<file path="src/rtl/pipe_stage_reg.sv">
`default_nettype none
// +-----------------------------------------------------------------------------+
// | pipe_stage_reg : valid/ready pipeline stage register with flush, bubble     |
// |                  insertion and a saturating bubble counter.                 |
// |                  Define PIPE_STAGE_SKID_EN for a 2-entry skid variant.      |
// | Revision       : 1.0                                                        |
// +-----------------------------------------------------------------------------+
module pipe_stage_reg #(
    parameter int DATA_W = 96,
    parameter int CTRL_W = 16,
    parameter int CNT_W  = 16
) (
    input  logic              cpu_clk,
    input  logic              cpu_rst_n,
    input  logic              in_valid,
    output logic              in_ready,
    input  logic [DATA_W-1:0] in_data,
    input  logic [CTRL_W-1:0] in_ctrl,
    input  logic              flush,
    input  logic              bubble,
    output logic              out_valid,
    input  logic              out_ready,
    output logic [DATA_W-1:0] out_data,
    output logic [CTRL_W-1:0] out_ctrl,
    output logic [CNT_W-1:0]  bubble_cnt
);

    logic              main_valid;
    logic [DATA_W-1:0] main_data;
    logic [CTRL_W-1:0] main_ctrl;
    logic              accept;
    logic              consume;

    assign accept  = in_valid && in_ready;
    assign consume = main_valid && out_ready;

`ifdef PIPE_STAGE_SKID_EN
    logic              skid_valid;
    logic [DATA_W-1:0] skid_data;
    logic [CTRL_W-1:0] skid_ctrl;

    // Registered skid occupancy only: no path from out_ready to in_ready.
    assign in_ready = cpu_rst_n && !skid_valid && !flush && !bubble;

    always_ff @(posedge cpu_clk or negedge cpu_rst_n) begin
        if (!cpu_rst_n) begin
            main_valid <= 1'b0;
            main_data  <= '0;
            main_ctrl  <= '0;
            skid_valid <= 1'b0;
            skid_data  <= '0;
            skid_ctrl  <= '0;
        end else if (flush) begin
            main_valid <= 1'b0;
            main_data  <= '0;
            main_ctrl  <= '0;
            skid_valid <= 1'b0;
            skid_data  <= '0;
            skid_ctrl  <= '0;
        end else if (consume) begin
            if (skid_valid) begin
                main_valid <= 1'b1;
                main_data  <= skid_data;
                main_ctrl  <= skid_ctrl;
                skid_valid <= 1'b0;
                skid_data  <= '0;
                skid_ctrl  <= '0;
            end else if (accept) begin
                main_valid <= 1'b1;
                main_data  <= in_data;
                main_ctrl  <= in_ctrl;
            end else begin
                main_valid <= 1'b0;
                main_ctrl  <= '0;
            end
        end else if (accept) begin
            if (main_valid) begin
                skid_valid <= 1'b1;
                skid_data  <= in_data;
                skid_ctrl  <= in_ctrl;
            end else begin
                main_valid <= 1'b1;
                main_data  <= in_data;
                main_ctrl  <= in_ctrl;
            end
        end
    end
`else
    assign in_ready = cpu_rst_n && (!main_valid || out_ready) && !flush && !bubble;

    always_ff @(posedge cpu_clk or negedge cpu_rst_n) begin
        if (!cpu_rst_n) begin
            main_valid <= 1'b0;
            main_data  <= '0;
            main_ctrl  <= '0;
        end else if (flush) begin
            main_valid <= 1'b0;
            main_data  <= '0;
            main_ctrl  <= '0;
        end else if (accept) begin
            main_valid <= 1'b1;
            main_data  <= in_data;
            main_ctrl  <= in_ctrl;
        end else if (consume) begin
            main_valid <= 1'b0;
            main_ctrl  <= '0;
        end
    end
`endif

    always_ff @(posedge cpu_clk or negedge cpu_rst_n) begin
        if (!cpu_rst_n) begin
            bubble_cnt <= '0;
        end else if (bubble && (bubble_cnt != {CNT_W{1'b1}})) begin
            bubble_cnt <= bubble_cnt + {{(CNT_W-1){1'b0}}, 1'b1};
        end
    end

    assign out_valid = main_valid;
    assign out_data  = main_data;
    assign out_ctrl  = main_ctrl;

endmodule
`default_nettype wire

</file>
<file path="config.mk">
export PLATFORM = asap7
export DESIGN_NAME = pipe_stage_reg
export DESIGN_NICKNAME = d
export VERILOG_FILES = /design/src/rtl/pipe_stage_reg.sv
export SDC_FILE = /design/constraint.sdc
export NUM_CORES = 1
export LEC_CHECK = 0
export ABC_AREA = 1
export BUFFER_PORTS_ARGS = -buffer_cell BUFx4_ASAP7_75t_R
export CORE_MARGIN = 1.5
export CORE_UTILIZATION = 45
export CORNER = TC
export DETAILED_ROUTE_END_ITERATION = 16
export HOLD_SLACK_MARGIN = 12.0
export PLACE_DENSITY = 0.76
export SLEW_MARGIN = 20
export SYNTH_ARGS = -nofsm -noshare
export SYNTH_HDL_FRONTEND = slang
export SYNTH_SLANG_ARGS = --single-unit
</file>
<file path="constraint.sdc">
# times in ps, capacitances in fF
create_clock -name cpu_clk -period 270 [get_ports cpu_clk]
set_input_delay 27 -clock cpu_clk [delete_from_list [all_inputs] [get_ports cpu_clk]]
set_output_delay 27 -clock cpu_clk [all_outputs]
set_load 0.5 [all_outputs]
</file>
# Word level (Yosys, flattened, before mapping)
# Cells that the tools add are included.
[classes] n_addsub=1 multipliers=0 div_mod_pow=0 n_lt_le_gt_ge=0 n_eq_ne=1 shift=0 mux=8 bitwise_logic=0 n_reduce_logical=12
[op_table] cell="96-bit two-way mux" count=2
[op_table] cell="16-bit two-way mux" count=3
[op_table] cell="16-bit by 1-bit adder with 16-bit output, second input constant" count=1
[op_table] cell="16-bit inequality test, second input constant" count=1
[op_table] cell="1-bit logical AND" count=6
[op_table] cell="1-bit zero test" count=3
[op_table] cell="1-bit two-way mux" count=3
[op_table] cell="3-bit nonzero test" count=1
[op_table] cell="2-bit nonzero test" count=1
[op_table] cell="1-bit logical OR" count=1
[word_totals] register_bits=129 latchBits=0 ram_bits=0 romBits=0 out_inout_bits=130 mem_count=0

# Logic depth before layout (Yosys ltp)
# Gate-level depths: netlist (run 1).
[depth] depth_word=8 mapped_depth=8 ltp_nobuf=7

# Least setup slack after synthesis (run 1)
# Ideal clock, no wire load.
[synth_path] kind="flip-flop to flip-flop" start="register bubble_cnt[1]" end="register bubble_cnt[9]" setup_ps=20.6 arrival_time_ps=256.3 required_ps=249.4 path_slack_ps=-6.9 path_stages_with_launch=8 n_path_buf=1 cell_sequence="DFFASRHQNx1 -> NOR2x2 -> NAND2x2 -> NOR3x2 -> AOI21x1 -> BUFx6f -> OAI21x1 -> NAND2x2"
[synth_via] elab_chain_len=2 word_cells_on_any_way=3 cone_classes="add/sub: 1; eq/ne: 1; reduce/logical: 1"
[synth_lines] element="start: declaration" line_no="25" text="output logic [CNT_W-1:0] bubble_cnt"
[synth_lines] element="start signal: assignment" line_no="115" text="bubble_cnt <= bubble_cnt + {{(CNT_W-1){1'b0}}, 1'b1};"
[synth_lines] element="branches (longest 2 deep; another with 16-bit by 1-bit adder with 16-bit output)"
# Parallel ways; which one is timed is not known.
# A chain may end at the register's enable or synchronous reset.

# Worst setup path in the final report (run 1)
# Same ends and word-level chain as after synthesis.

==> results.md, run 1 <==
Drt:
- The sum of M4 wire segment lengths after detailed routing is 385 um.
- The total via count in the routed design is 8517.
- The M3 wire length is 1420 um.
- The total iterations of the first detailed-routing run is 3.
- The routed via count divided by cell count is 5.83.
- The detailed router finished its first iteration with 143 violations.
- The DRC violation count after routing is 0.
- The wire length per cell is 1.92 um.
- Wires add up to 2800 um.
- After detailed routing, the wire length on M2 is 834 um.
- The number of antenna-violating nets in the routed design is 0.

Power and ir drop:
- In this run the static leakage power is 130 nW.
- The overall power of the completed layout is 1.37 mW.
- The cell area power density is 8900 mW/mm^2.
- IR analysis of the VDD net gives a maximum drop of 4.16 mV.

Yosys:
- In this run the cell area of the synthesized design comes to 88.1 um^2.
- Of the synthesized area, sequential elements account for 0.555.
- For this run, the number of Yosys warnings is 1.
- After synthesis, the cell types taking the most area are DFFASRHQNx1 (56%), OAI22x1 (16%), INVx1 (11%), OAI21x1 (3.6%), NAND2x1 (2.7%).
- DFFASRHQNx1 takes more of the synthesized area than any other cell.
- Synthesis produced 597 cells.
- In this run, synthesis produced a sequential element count of 129.
- The share of synthesized area in the top cell type comes to 0.555.
- The number of different library cells used by synthesis comes to 21.
- The mean area per synthesized cell is 0.148 um^2.

Finish:
- After the last flow step, the layout net total stands at 1465.
- For this run, the share of the core covered by cells in the final layout is 0.801.
- The final cell area excluding filler cells is 154 um^2.
- The synthesis-to-finish area growth is 74.3%.
- Leaving out fill and tap cells, the most frequent cell in the layout is BUFx2.
- In the final layout, the share of cells above drive strength 1 is 0.502.
- Fill cells in the final layout number 766.
- The number of inserted diodes is 0.
- The count of cells in the finished layout, fillers not included, comes to 1462.
- Leaving out fill and tap cells, the most frequent cells in the layout are BUFx2 (350), BUFx4 (247), INVx1 (228).

Status:
- The flow ran to the end, and the final reports show no timing, DRC or antenna violations.

Timing:
- The count of endpoints failing setup in the final report is 0.
- The sum of negative setup slack is 0 ps.
- The count of endpoints failing hold in the final timing report is 0.
- Dividing the final minimum period by the clock period gives 0.977.
- For the final database, setup skew stands at 5.62 ps.
- The slew at the pin closest to its max-slew limit is 181 ps.
- The count of final max-slew check failures was 0.
- The final critical-path setup slack is 6.15 ps.
- Subtracting the final worst setup slack from the clock period gives 264 ps.
- Hold is met by 15.8 ps.
- The worst pin sits at a relative slew slack of 0.433.
- Derived from the worst setup path, the maximum achievable clock frequency is 3790 MHz.

Setup path:
- The setup path with the least slack is of type flop to flop.
- Tracing the worst setup path back leads to its startpoint at bubble_cnt[1]$_DFFE_PN0P_.
- STA classifies the critical path startpoint as a flop.
- The worst reg2reg path startpoint is bubble_cnt[1]$_DFFE_PN0P_.
- In this run the worst path has a maximum fanout of 5.
- STA puts the critical path data arrival time at 326 ps.
- At the worst endpoint, the required time is 332 ps.
- The worst setup path is captured at a flop.

Floorplanning:
- The die is 17.0 um tall.
- The placeable core region is 192 um^2.
- The floorplan has 51 rows.
- The total die area is 289 um^2.
- In this run the horizontal extent of the chip is 17.0 um.
- The number of placed I/O pins is 248.
- The initial core utilization is 0.459.

Place:
- Once placement completed, the tool counted placed cells totaling 1073.
- In this run the cell area measured after placement is 122 um^2.
- The final HPWL from detailed placement is 1670 um.
- In this run the tool buffered the top-level ports with 247 buffer cells.
- Prior to clock tree synthesis, the placed netlist has a worst setup slack of 1.99 ps.
- The last weighted congestion value of the routability-driven placer is 0.569.

Clock network:
- The clock latency reported for the late side of the worst-skew pair is 83 ps.
- After clock tree synthesis, the clock-pin slew on the worst setup and hold paths is 16 ps.
- The number of buffers added by the clock tree synthesis step is 17.
- TritonCTS built the clock tree.
- The count of H-tree levels built during CTS is 4.
- Clock tree synthesis found a total of 129 sinks.
- The clock passes through at most 2 buffers.
- Clock tree synthesis selected as its root buffer the cell BUFx4.

Job:
- Across the run, the number of max-cap violations was 0.

Global route:
- The all-layer global routing usage is 0.105.
- The number of global-route vias before repair is 7515.
- The largest net degree at the start of global routing is 105.
- The first global-routing pass estimated 3830 um of wire.
- The overall overflow remaining after global route is 0.

Min path:
- In this run the most critical hold path is launched from out_ready.
- The class of the tightest hold or removal check is input pin to flop.
-- registers in the layout (all words and copies together) (netlist names) --
signal	count
out_data	96
bubble_cnt	16
out_ctrl	16
out_valid	1
-- worst paths after layout --
path | end | slack, ps | cells after the start
worst max register to register | bubble_cnt[9]$_DFFE_PN0P_ | 6 | 8
max in group asynchronous | out_data[59]$_DFFE_PN0P_ | 171 | 5
worst min-delay path | out_ctrl[2]$_DFFE_PN0P_ | 16 | 5
min in group asynchronous | out_data[67]$_DFFE_PN0P_ | 30 | 5
worst max-delay path | bubble_cnt[9]$_DFFE_PN0P_ | 6 | 8
worst min register to register | out_data[18]$_DFFE_PN0P_ | 55 | 1
-- synthesized netlist by cell type --
master / n
BUFx2: 12
NOR2x2: 1
NOR2x1: 21
BUFx4f: 4
INVx1: 228
AND2x2: 3
TIEHIx1: 1
NAND3x1: 2
AND4x2: 1
AND3x1: 8
BUFx6f: 7
OAI22x1: 96
BUFx3: 2
DFFASRHQNx1: 129
XOR2x2: 6
OAI21x1: 27
INVx2: 3
NAND2x1: 27
NAND2x2: 8
NOR3x2: 1
AOI21x1: 10
-- layout make-up --
| cell class | instances | area (um^2) | share of cell area |
|---|---|---|---|
| multi-input cells | 211 | 26.5 | 0.172 |
| tie cells | 129 | 5.64 | 0.0367 |
| inverters | 231 | 10.2 | 0.0663 |
| well taps | 102 | 2.97 | 0.0194 |
| flip-flops and latches | 129 | 48.9 | 0.318 |
| clock inverters | 10 | 0.889 | 0.00579 |
| repair buffers | 628 | 54.3 | 0.353 |
| clock buffers | 22 | 4.23 | 0.0275 |
-- power breakdown --
part / leakage [nW] / internal (mW) / switching (mW)
Clock: 7.31 / 0.338 / 0.249
Sequential: 18.9 / 0.381 / 0.0260
Combinational: 104 / 0.209 / 0.163
-- worst max-delay path, stage by stage (launching register included) --
cell and delay (ps):
DFFASRHQNx1 70, NOR2x2 25, NAND2x2 24, NOR2x1 21, BUFx3 27, NAND2x1 20
AND2x2 27, OAI21x1 13, NAND2x2 12
-- metal layers --
metal | global-route usage | vias to the layer above
M1 | - | 3157
M2 | 0.212 | 4461
M3 | 0.210 | 736
M4 | 0.0538 | 161
M5 | 0.0387 | 2
M6 | 0 | 0
M7 | 0 | -
-- logic make-up (layout without fill, tap and decap cells) --
group,Yosys count,count (layout),synth area share
AO/OA/AOI/OAI,133,133,0.208
AND/OR/NAND/NOR,72,72,0.0817
flip-flops,129,129,0.555
buffers and inverters,256,891,0.144
other,1,129,0.000496
XOR/XNOR,6,6,0.0109
-- timing repair --
action                                 in CTS  in global routing
hold buffers                              222                127
pin swaps                                   0                  3
setup endpoints to repair                   2                  2
endpoints found under the hold margin     252                180
setup buffers                               3                  5
gates resized for setup                     0                  1
Note: power is estimated with default switching activity, not from simulation.
==> inputs of run 2 (changes only) <==
--- a/config.mk
+++ b/config.mk
@@ -13,6 +13,7 @@
 export DETAILED_ROUTE_END_ITERATION = 16
 export HOLD_SLACK_MARGIN = 12.0
 export PLACE_DENSITY = 0.76
+export REMOVE_ABC_BUFFERS = 1
 export SLEW_MARGIN = 20
 export SYNTH_ARGS = -nofsm -noshare
 export SYNTH_HDL_FRONTEND = slang
==> run 2 against run 1 <==
Effect of this change: largest power group unchanged; largest cell class unchanged; critical path type unchanged; register-to-register slack better by 3 ps; combinational power shrank 2%; core utilization is 0.30 points lower.
==> results.md, run 2 (same netlist as run 1, synthesis figures left out) <==
Status:
- Result of the run: finished, final reports clean (unchanged).

Timing:
- The post-route fraction of the period consumed by the critical path is 0.967 (was 0.977).
- Setup repair after global routing left no endpoint under its margin.
- The count of endpoints failing setup in the final report came to 0 (unchanged).
- The relative max-transition margin is 0.429 (was 0.433).
- The slew at the pin closest to its max-slew limit is 183 ps (was 181 ps).
- The count of endpoints failing hold in the final timing report is 0 (unchanged).
- The clock tree skew after final layout was 5.16 ps (was 5.62 ps).
- The sum of negative setup slack is 0 ps (unchanged).
- The top achievable clock speed is 3830 MHz (was 3790 MHz).
- The post-layout minimum cycle time was 261 ps (was 264 ps).
- The count of final max-slew check failures is 0 (unchanged).

Global route:
- The all-layer global routing usage is 0.105 (about the same).
- The largest net degree at the start of global routing is 102 (was 105).
- The overall overflow remaining after global route is 0 (unchanged).
- The number of global-route vias before repair is 7588 (was 7515).
- The first-pass GRT wire length is 3850 um (was 3830 um).

Floorplanning:
- The number of standard-cell rows in the floorplan is 51 (unchanged).
- The initial core utilization is 0.459 (unchanged).
- The total die area came to 289 um^2 (unchanged).
- The y dimension of the die is 17.0 um (unchanged).
- The horizontal die dimension came to 17.0 um (unchanged).
- The number of placed I/O pins is 248 (unchanged).
- The placeable core region is 192 um^2 (unchanged).

Setup path:
- The data required time of the worst path is 330 ps (was 332 ps).
- The critical-path maximum fanout was 25 (was 5).
- The class of the most critical setup path is flop to flop (unchanged).
- The worst endpoint data arrival time is 321 ps (was 326 ps).
- The category of the worst setup path launch point is a flop (unchanged).
- The endpoint kind of the worst setup timing path is a flop (unchanged).

Clock network:
- The TritonCTS clock tree was built (unchanged).
- The count of H-tree levels built during CTS is 4 (unchanged).
- The clock-pin slew reported for the worst setup and hold paths after clock tree synthesis is 14 ps (was 16 ps).
- The number of clock sinks seen by CTS is 129 (unchanged).
- The clock root buffer was BUFx4 (unchanged).
- The clock latency reported for the late side of the worst-skew pair is 82 ps (was 83 ps).
- The maximum number of buffers from clock root to sink was 2 (unchanged).
- The number of buffers added by the clock tree synthesis step is 17 (unchanged).

Drt:
- The total via count in the routed design came to 8369 (was 8517).
- The DRC violation count after routing was 0 (unchanged).
- The number of antenna-violating nets in the routed design came to 0 (unchanged).
- The total iterations of the first detailed-routing run is 4 (was 3).
- The number of DRC markers after the initial detailed-route iteration is 133 (was 143).
- The routed wire length came to 2730 um (was 2800 um).
- The wire length per cell is 1.88 um (was 1.92 um).
- The routed via count divided by cell count is 5.76 (was 5.83).

Finish:
- The final core area utilization came to 0.798 (was 0.801).
- The flip-flop count of the largest register after layout is 96 (unchanged).
- The fraction of layout instances using a drive strength above 1 was 0.499 (was 0.502).
- The final net count is 1457 (was 1465).
- Commonest cells after routing, fill and taps aside: BUFx2 (347), BUFx4 (247), INVx1 (228) (was BUFx2 (350), BUFx4 (247), INVx1 (228)).
- The most frequent standard cell in the layout excluding fill and tap cells is BUFx2 (unchanged).
- The number of inserted diodes was 0 (unchanged).
- The final cell area excluding filler cells is 153 um^2 (was 154 um^2).
- The synthesis-to-finish area growth came to 73.7% (was 74.3%).

Min path:
- The class of the tightest hold or removal check is input pin to async pin (was input pin to flop).

Power and ir drop:
- The cell area power density is 8780 mW/mm^2 (was 8900 mW/mm^2).
- The peak supply drop is 4.52 mV (was 4.16 mV).
- The overall power of the completed layout is 1.34 mW (was 1.37 mW).
- The standby leakage power is 129 nW (was 130 nW).

Place:
- The post-place instance area was 123 um^2 (was 122 um^2).
- The count of buffers inserted at the top-level ports came to 247 (unchanged).
- The last weighted congestion value of the routability-driven placer came to 0.542 (was 0.569).
- The final HPWL from detailed placement is 1660 um (was 1670 um).

Job:
- The number of violations of the max-capacitance limit is 0 (unchanged).
run 2: repair_timing:
item	CTS	global route
pin swaps	1	1
setup buffers	1	1
endpoints found under the setup margin	1	19
endpoints found under the hold margin	252	182
hold buffers	222	123
resized for setup	0	3
run 2: final cells by class:
class	count	area [um^2]
Timing Repair Buffer	620	53.8
Sequential cell	129	48.9
Fill cell	728	38.8
Multi-Input combinational cell	211	26.5
Inverter	231	10.2
Tie cell	129	5.64
Clock buffer	22	4.10
Tap cell	102	2.97
Clock inverter	10	0.919
run 2: path summary, 6_finish.rpt:
kind                                           from                    endpoint  slack (ps)  cells after the start
max                           out_valid$_DFFE_PN0P_    out_data[65]$_DFFE_PN0P_           9                      7
min                                       cpu_rst_n  bubble_cnt[14]$_DFFE_PN0P_          15                      4
max reg2reg                   out_valid$_DFFE_PN0P_    out_data[65]$_DFFE_PN0P_           9                      7
min reg2reg                out_data[28]$_DFFE_PN0P_    out_data[28]$_DFFE_PN0P_          55                      1
max in group asynchronous                 cpu_rst_n    out_data[39]$_DFFE_PN0P_         184                      4
min in group cpu_clk                      out_ready     out_ctrl[0]$_DFFE_PN0P_          16                      5
run 2: layer usage:
layer | up-vias | track usage | wire (um)
M5 | 2 | 0.0511 | 195
M6 | 0 | 0 | 0
M1 | 3141 | - | -
M3 | 601 | 0.223 | 1460
M7 | - | 0 | 0
M4 | 187 | 0.0404 | 277
M2 | 4438 | 0.201 | 793
run 2: per-stage QoR:
stage | instances | hold WS (ps) | setup WS [ps]
finish | 1454 | 15.1 | 8.94
CTS | 1330 | -31.1 | 0.439
floorplan | 700 | 5.84 | -139
global placement | 1075 | 48.2 | 18.2
detailed placement | 1075 | 48.9 | 11.6
global route | 1454 | 12.8 | 0.562
run 2: critical path, cell delays in order, from the launching register on:
cell,delay (ps)
DFFASRHQNx1,65
INVx2,15
NAND2x2,16
AND4x2,37
BUFx3,21
NAND2x2,17
BUFx6f,36
OAI22x1,23
run 2: power breakdown:
| group | total (mW) | internal (mW) | switching (mW) |
|---|---|---|---|
| registers | 0.407 | 0.381 | 0.0252 |
| clock network | 0.574 | 0.328 | 0.247 |
| logic | 0.363 | 0.204 | 0.159 |
| total | 1.34 | 0.913 | 0.431 |
==> inputs of run 3 (changes only) <==
--- a/config.mk
+++ b/config.mk
@@ -6,13 +6,14 @@
 export NUM_CORES = 1
 export LEC_CHECK = 0
 export ABC_AREA = 1
-export BUFFER_PORTS_ARGS = -buffer_cell BUFx4_ASAP7_75t_R
+export ABC_CLOCK_PERIOD_IN_PS = 270
 export CORE_MARGIN = 1.5
-export CORE_UTILIZATION = 45
+export CORE_UTILIZATION = 50
 export CORNER = TC
 export DETAILED_ROUTE_END_ITERATION = 16
+export DONT_BUFFER_PORTS = 1
 export HOLD_SLACK_MARGIN = 12.0
-export PLACE_DENSITY = 0.76
+export PLACE_DENSITY = 0.7
 export REMOVE_ABC_BUFFERS = 1
 export SLEW_MARGIN = 20
 export SYNTH_ARGS = -nofsm -noshare
==> run 3 against run 2 <==
Effect of this change: the flow now finishes with violations (negative hold slack); register-to-register slack worse by 4 ps; critical path depth unchanged; clock power grew 4.0%; final cell count shrank 15%; flip-flop and latch count unchanged; sequential share of layout area is 5.6 points higher.
==> results.md, run 3 (same netlist as run 1, synthesis figures left out) <==
Status:
- Result of the run: finished with violations (was finished, final reports clean).
- The checks that failed: negative hold slack.

Setup path:
- The data required time of the worst path came to 330 ps (about the same).
- The delay of the slowest cell on the worst path is 68 ps (was 65 ps).
- The worst endpoint data arrival time was 326 ps (was 321 ps).
- The cell at the slowest stage of the critical path is DFFASRHQNx1 (unchanged).
- The category of the worst setup path launch point was a flop (unchanged).
- The class of the most critical setup path was flop to flop (unchanged).
- The endpoint kind of the worst setup timing path is a flop (unchanged).
- The total buffers and inverters traversed by the critical path is 3 (unchanged).
- The critical-path maximum fanout is 27 (was 25).
- Series of cell instances along the critical path: INVx2 > NAND2x2 > AND3x1 > AOI21x1 > INVx4 > BUFx6f > OAI22x1 (was INVx2 > NAND2x2 > AND4x2 > BUFx3 > NAND2x2 > BUFx6f > OAI22x1).
- The kind of cell adding the most delay to the critical path is buffers and inverters (unchanged).

Timing:
- The top achievable clock speed is 3770 MHz (was 3830 MHz).
- The post-route fraction of the period consumed by the critical path is 0.983 (was 0.967).
- The count of endpoints failing hold in the final timing report is 65 (was 0).
- The slew at the pin closest to its max-slew limit came to 117 ps (was 183 ps).
- The post-layout minimum cycle time was 265 ps (was 261 ps).
- The clock tree skew after final layout is 5.11 ps (was 5.16 ps).
- The worst hold margin is -34.4 ps (was 15.1 ps).
- RSZ-0062 raised after global routing: no (unchanged).
- The count of endpoints failing setup in the final report is 0 (unchanged).
- The relative max-transition margin was 0.636 (was 0.429).
- The count of final max-slew check failures is 0 (unchanged).

Drt:
- The wire length on M2 is 741 um (was 793 um).
- The total via count in the routed design is 7664 (was 8369).
- The DRC violation count after routing was 0 (unchanged).
- The M3 wire length was 1450 um (was 1460 um).
- The sum of M4 wire segment lengths after detailed routing is 339 um (was 277 um).
- The routed via count divided by cell count is 6.23 (was 5.76).
- The wire length per cell is 2.20 um (was 1.88 um).
- The number of antenna-violating nets in the routed design came to 0 (unchanged).
- The number of DRC markers after the initial detailed-route iteration is 172 (was 133).
- The routed wire length is 2700 um (was 2730 um).
- The total iterations of the first detailed-routing run is 4 (unchanged).

Global route:
- The number of global-route vias before repair is 6301 (was 7588).
- The all-layer global routing usage is 0.0973 (was 0.105).
- The largest net degree at the start of global routing is 130 (was 102).
- The first-pass GRT wire length is 3280 um (was 3850 um).
- The overall overflow remaining after global route was 0 (unchanged).

Floorplanning:
- The number of standard-cell rows in the floorplan is 48 (was 51).
- The total die area is 265 um^2 (was 289 um^2).
- The number of placed I/O pins is 248 (unchanged).
- The placeable core region came to 171 um^2 (was 192 um^2).
- The y dimension of the die was 16.3 um (was 17.0 um).
- The horizontal die dimension is 16.3 um (was 17.0 um).
- The initial core utilization is 0.514 (was 0.459).

Job:
- The number of violations of the max-capacitance limit is 0 (unchanged).

Finish:
- The most frequent standard cell in the layout excluding fill and tap cells is BUFx2 (unchanged).
- The total of fill cells in the finished design is 629 (was 728).
- The final cell area excluding filler cells is 130 um^2 (was 153 um^2).
- The final core area utilization is 0.759 (was 0.798).
- The synthesis-to-finish area growth came to 47.7% (was 73.7%).
- Commonest cells after routing, fill and taps aside: BUFx2 (378), INVx1 (228), DFFASRHQNx1 (129), TIEHIx1 (129), OAI22x1 (96) (was BUFx2 (347), BUFx4 (247), INVx1 (228)).
- The fraction of layout instances using a drive strength above 1 is 0.403 (was 0.499).
- The final net count is 1239 (was 1457).
- The flip-flop count of the largest register after layout was 96 (unchanged).
- The number of inserted diodes is 0 (unchanged).

Place:
- The final HPWL from detailed placement is 1500 um (was 1660 um).
- The count of buffers inserted at the top-level ports came to 0 (was 247).
- The post-place instance area is 96.6 um^2 (was 123 um^2).
- The last weighted congestion value of the routability-driven placer was 0.581 (was 0.542).

Power and ir drop:
- The switching share of total power came to 0.328 (was 0.321).
- The share of total power in sequential cells is 0.318 (was 0.302).
- The logic gate share of total power is 0.218 (was 0.270).
- The cell area power density is 9870 mW/mm^2 (was 8780 mW/mm^2).
- The overall power of the completed layout is 1.29 mW (was 1.34 mW).
- The clock network power share came to 0.465 (was 0.427).
- The internal power contribution came to 0.863 mW (was 0.913 mW).
- The peak supply drop was 4.39 mV (was 4.52 mV).
- The power spent charging and discharging nets is 0.422 mW (was 0.431 mW).
- The standby leakage power was 90.1 nW (was 129 nW).

Clock network:
- The count of H-tree levels built during CTS is 4 (unchanged).
- The clock root buffer is BUFx4 (unchanged).
- The number of buffers added by the clock tree synthesis step was 17 (unchanged).
- The clock latency reported for the late side of the worst-skew pair was 83 ps (was 82 ps).
- The TritonCTS clock tree was built (unchanged).
- The number of clock sinks seen by CTS is 129 (unchanged).
- The maximum number of buffers from clock root to sink came to 2 (unchanged).
- The clock-pin slew reported for the worst setup and hold paths after clock tree synthesis is 16 ps (was 14 ps).

Min path:
- The class of the tightest hold or removal check is input pin to flop (was input pin to async pin).
run 3: area by class of cell:
cell class	count	area (um^2)	area share
sequential	129	48.9	0.376
clock inverter	9	0.846	0.00650
clock buffer	23	4.40	0.0338
inverter	231	10.2	0.0782
timing repair buffer	402	30.9	0.237
tie	129	5.64	0.0434
multi-input combinational	211	26.5	0.203
tap	96	2.80	0.0215
run 3: per-stage QoR:
step | setup slack [ps] | setup TNS, ps | cells
final | 4.61 | 0 | 1230
after global routing | 1.31 | 0 | 1230
after CTS | 11.4 | 0 | 1022
after detailed placement | 13.9 | 0 | 818
after global placement | 15.5 | 0 | 818
after floorplan | -139 | -13778 | 700
run 3: tightest hold or removal path, delay by kind of cell:
kind / cells / cell delay [ps]
buffers and inverters: 1 / 15
and+or+nand+nor: 1 / 12
AOI/OAI and AO/OA: 1 / 8
run 3: path summary, 6_finish.rpt:
| check | startpoint | to | slack (ps) | cells past startpoint |
|---|---|---|---|---|
| min in group asynchronous | cpu_rst_n | out_data[55]$_DFFE_PN0P_ | -3 | 3 |
| worst min register to register | out_data[16]$_DFFE_PN0P_ | out_data[16]$_DFFE_PN0P_ | 55 | 1 |
| max in group asynchronous | cpu_rst_n | out_ctrl[9]$_DFFE_PN0P_ | 142 | 4 |
| worst max register to register | out_valid$_DFFE_PN0P_ | out_data[54]$_DFFE_PN0P_ | 5 | 7 |
| worst min-delay path | in_ctrl[5] | out_ctrl[5]$_DFFE_PN0P_ | -34 | 3 |
| worst max-delay path | out_valid$_DFFE_PN0P_ | out_data[54]$_DFFE_PN0P_ | 5 | 7 |
run 3: power by group through the flow:
stage | sequential (mW) | clock [mW] | combinational, mW
4_1_cts | 0.407 | 0.597 | 0.218
3_5_place_dp | 0.415 | 0 | 0.163
3_3_place_gp | 0.415 | 0 | 0.161
5_1_grt | 0.409 | 0.620 | 0.292
6_report | 0.408 | 0.597 | 0.280
2_1_floorplan | 0.418 | 0 | 0.127
run 3: repair_timing:
item                                   in CTS  in global routing
endpoints found under the hold margin     258                170
setup buffers                               0                  0
hold buffers                              172                207
run 3: per-layer routing:
layer  share of wire  GRT usage  vias up
M7                 0          0        -
M6                 0          0        0
M5             0.061     0.0422        0
M4              0.13     0.0485      181
M3              0.54      0.200      721
M2              0.27      0.186     4057
M1                 -          -     2705
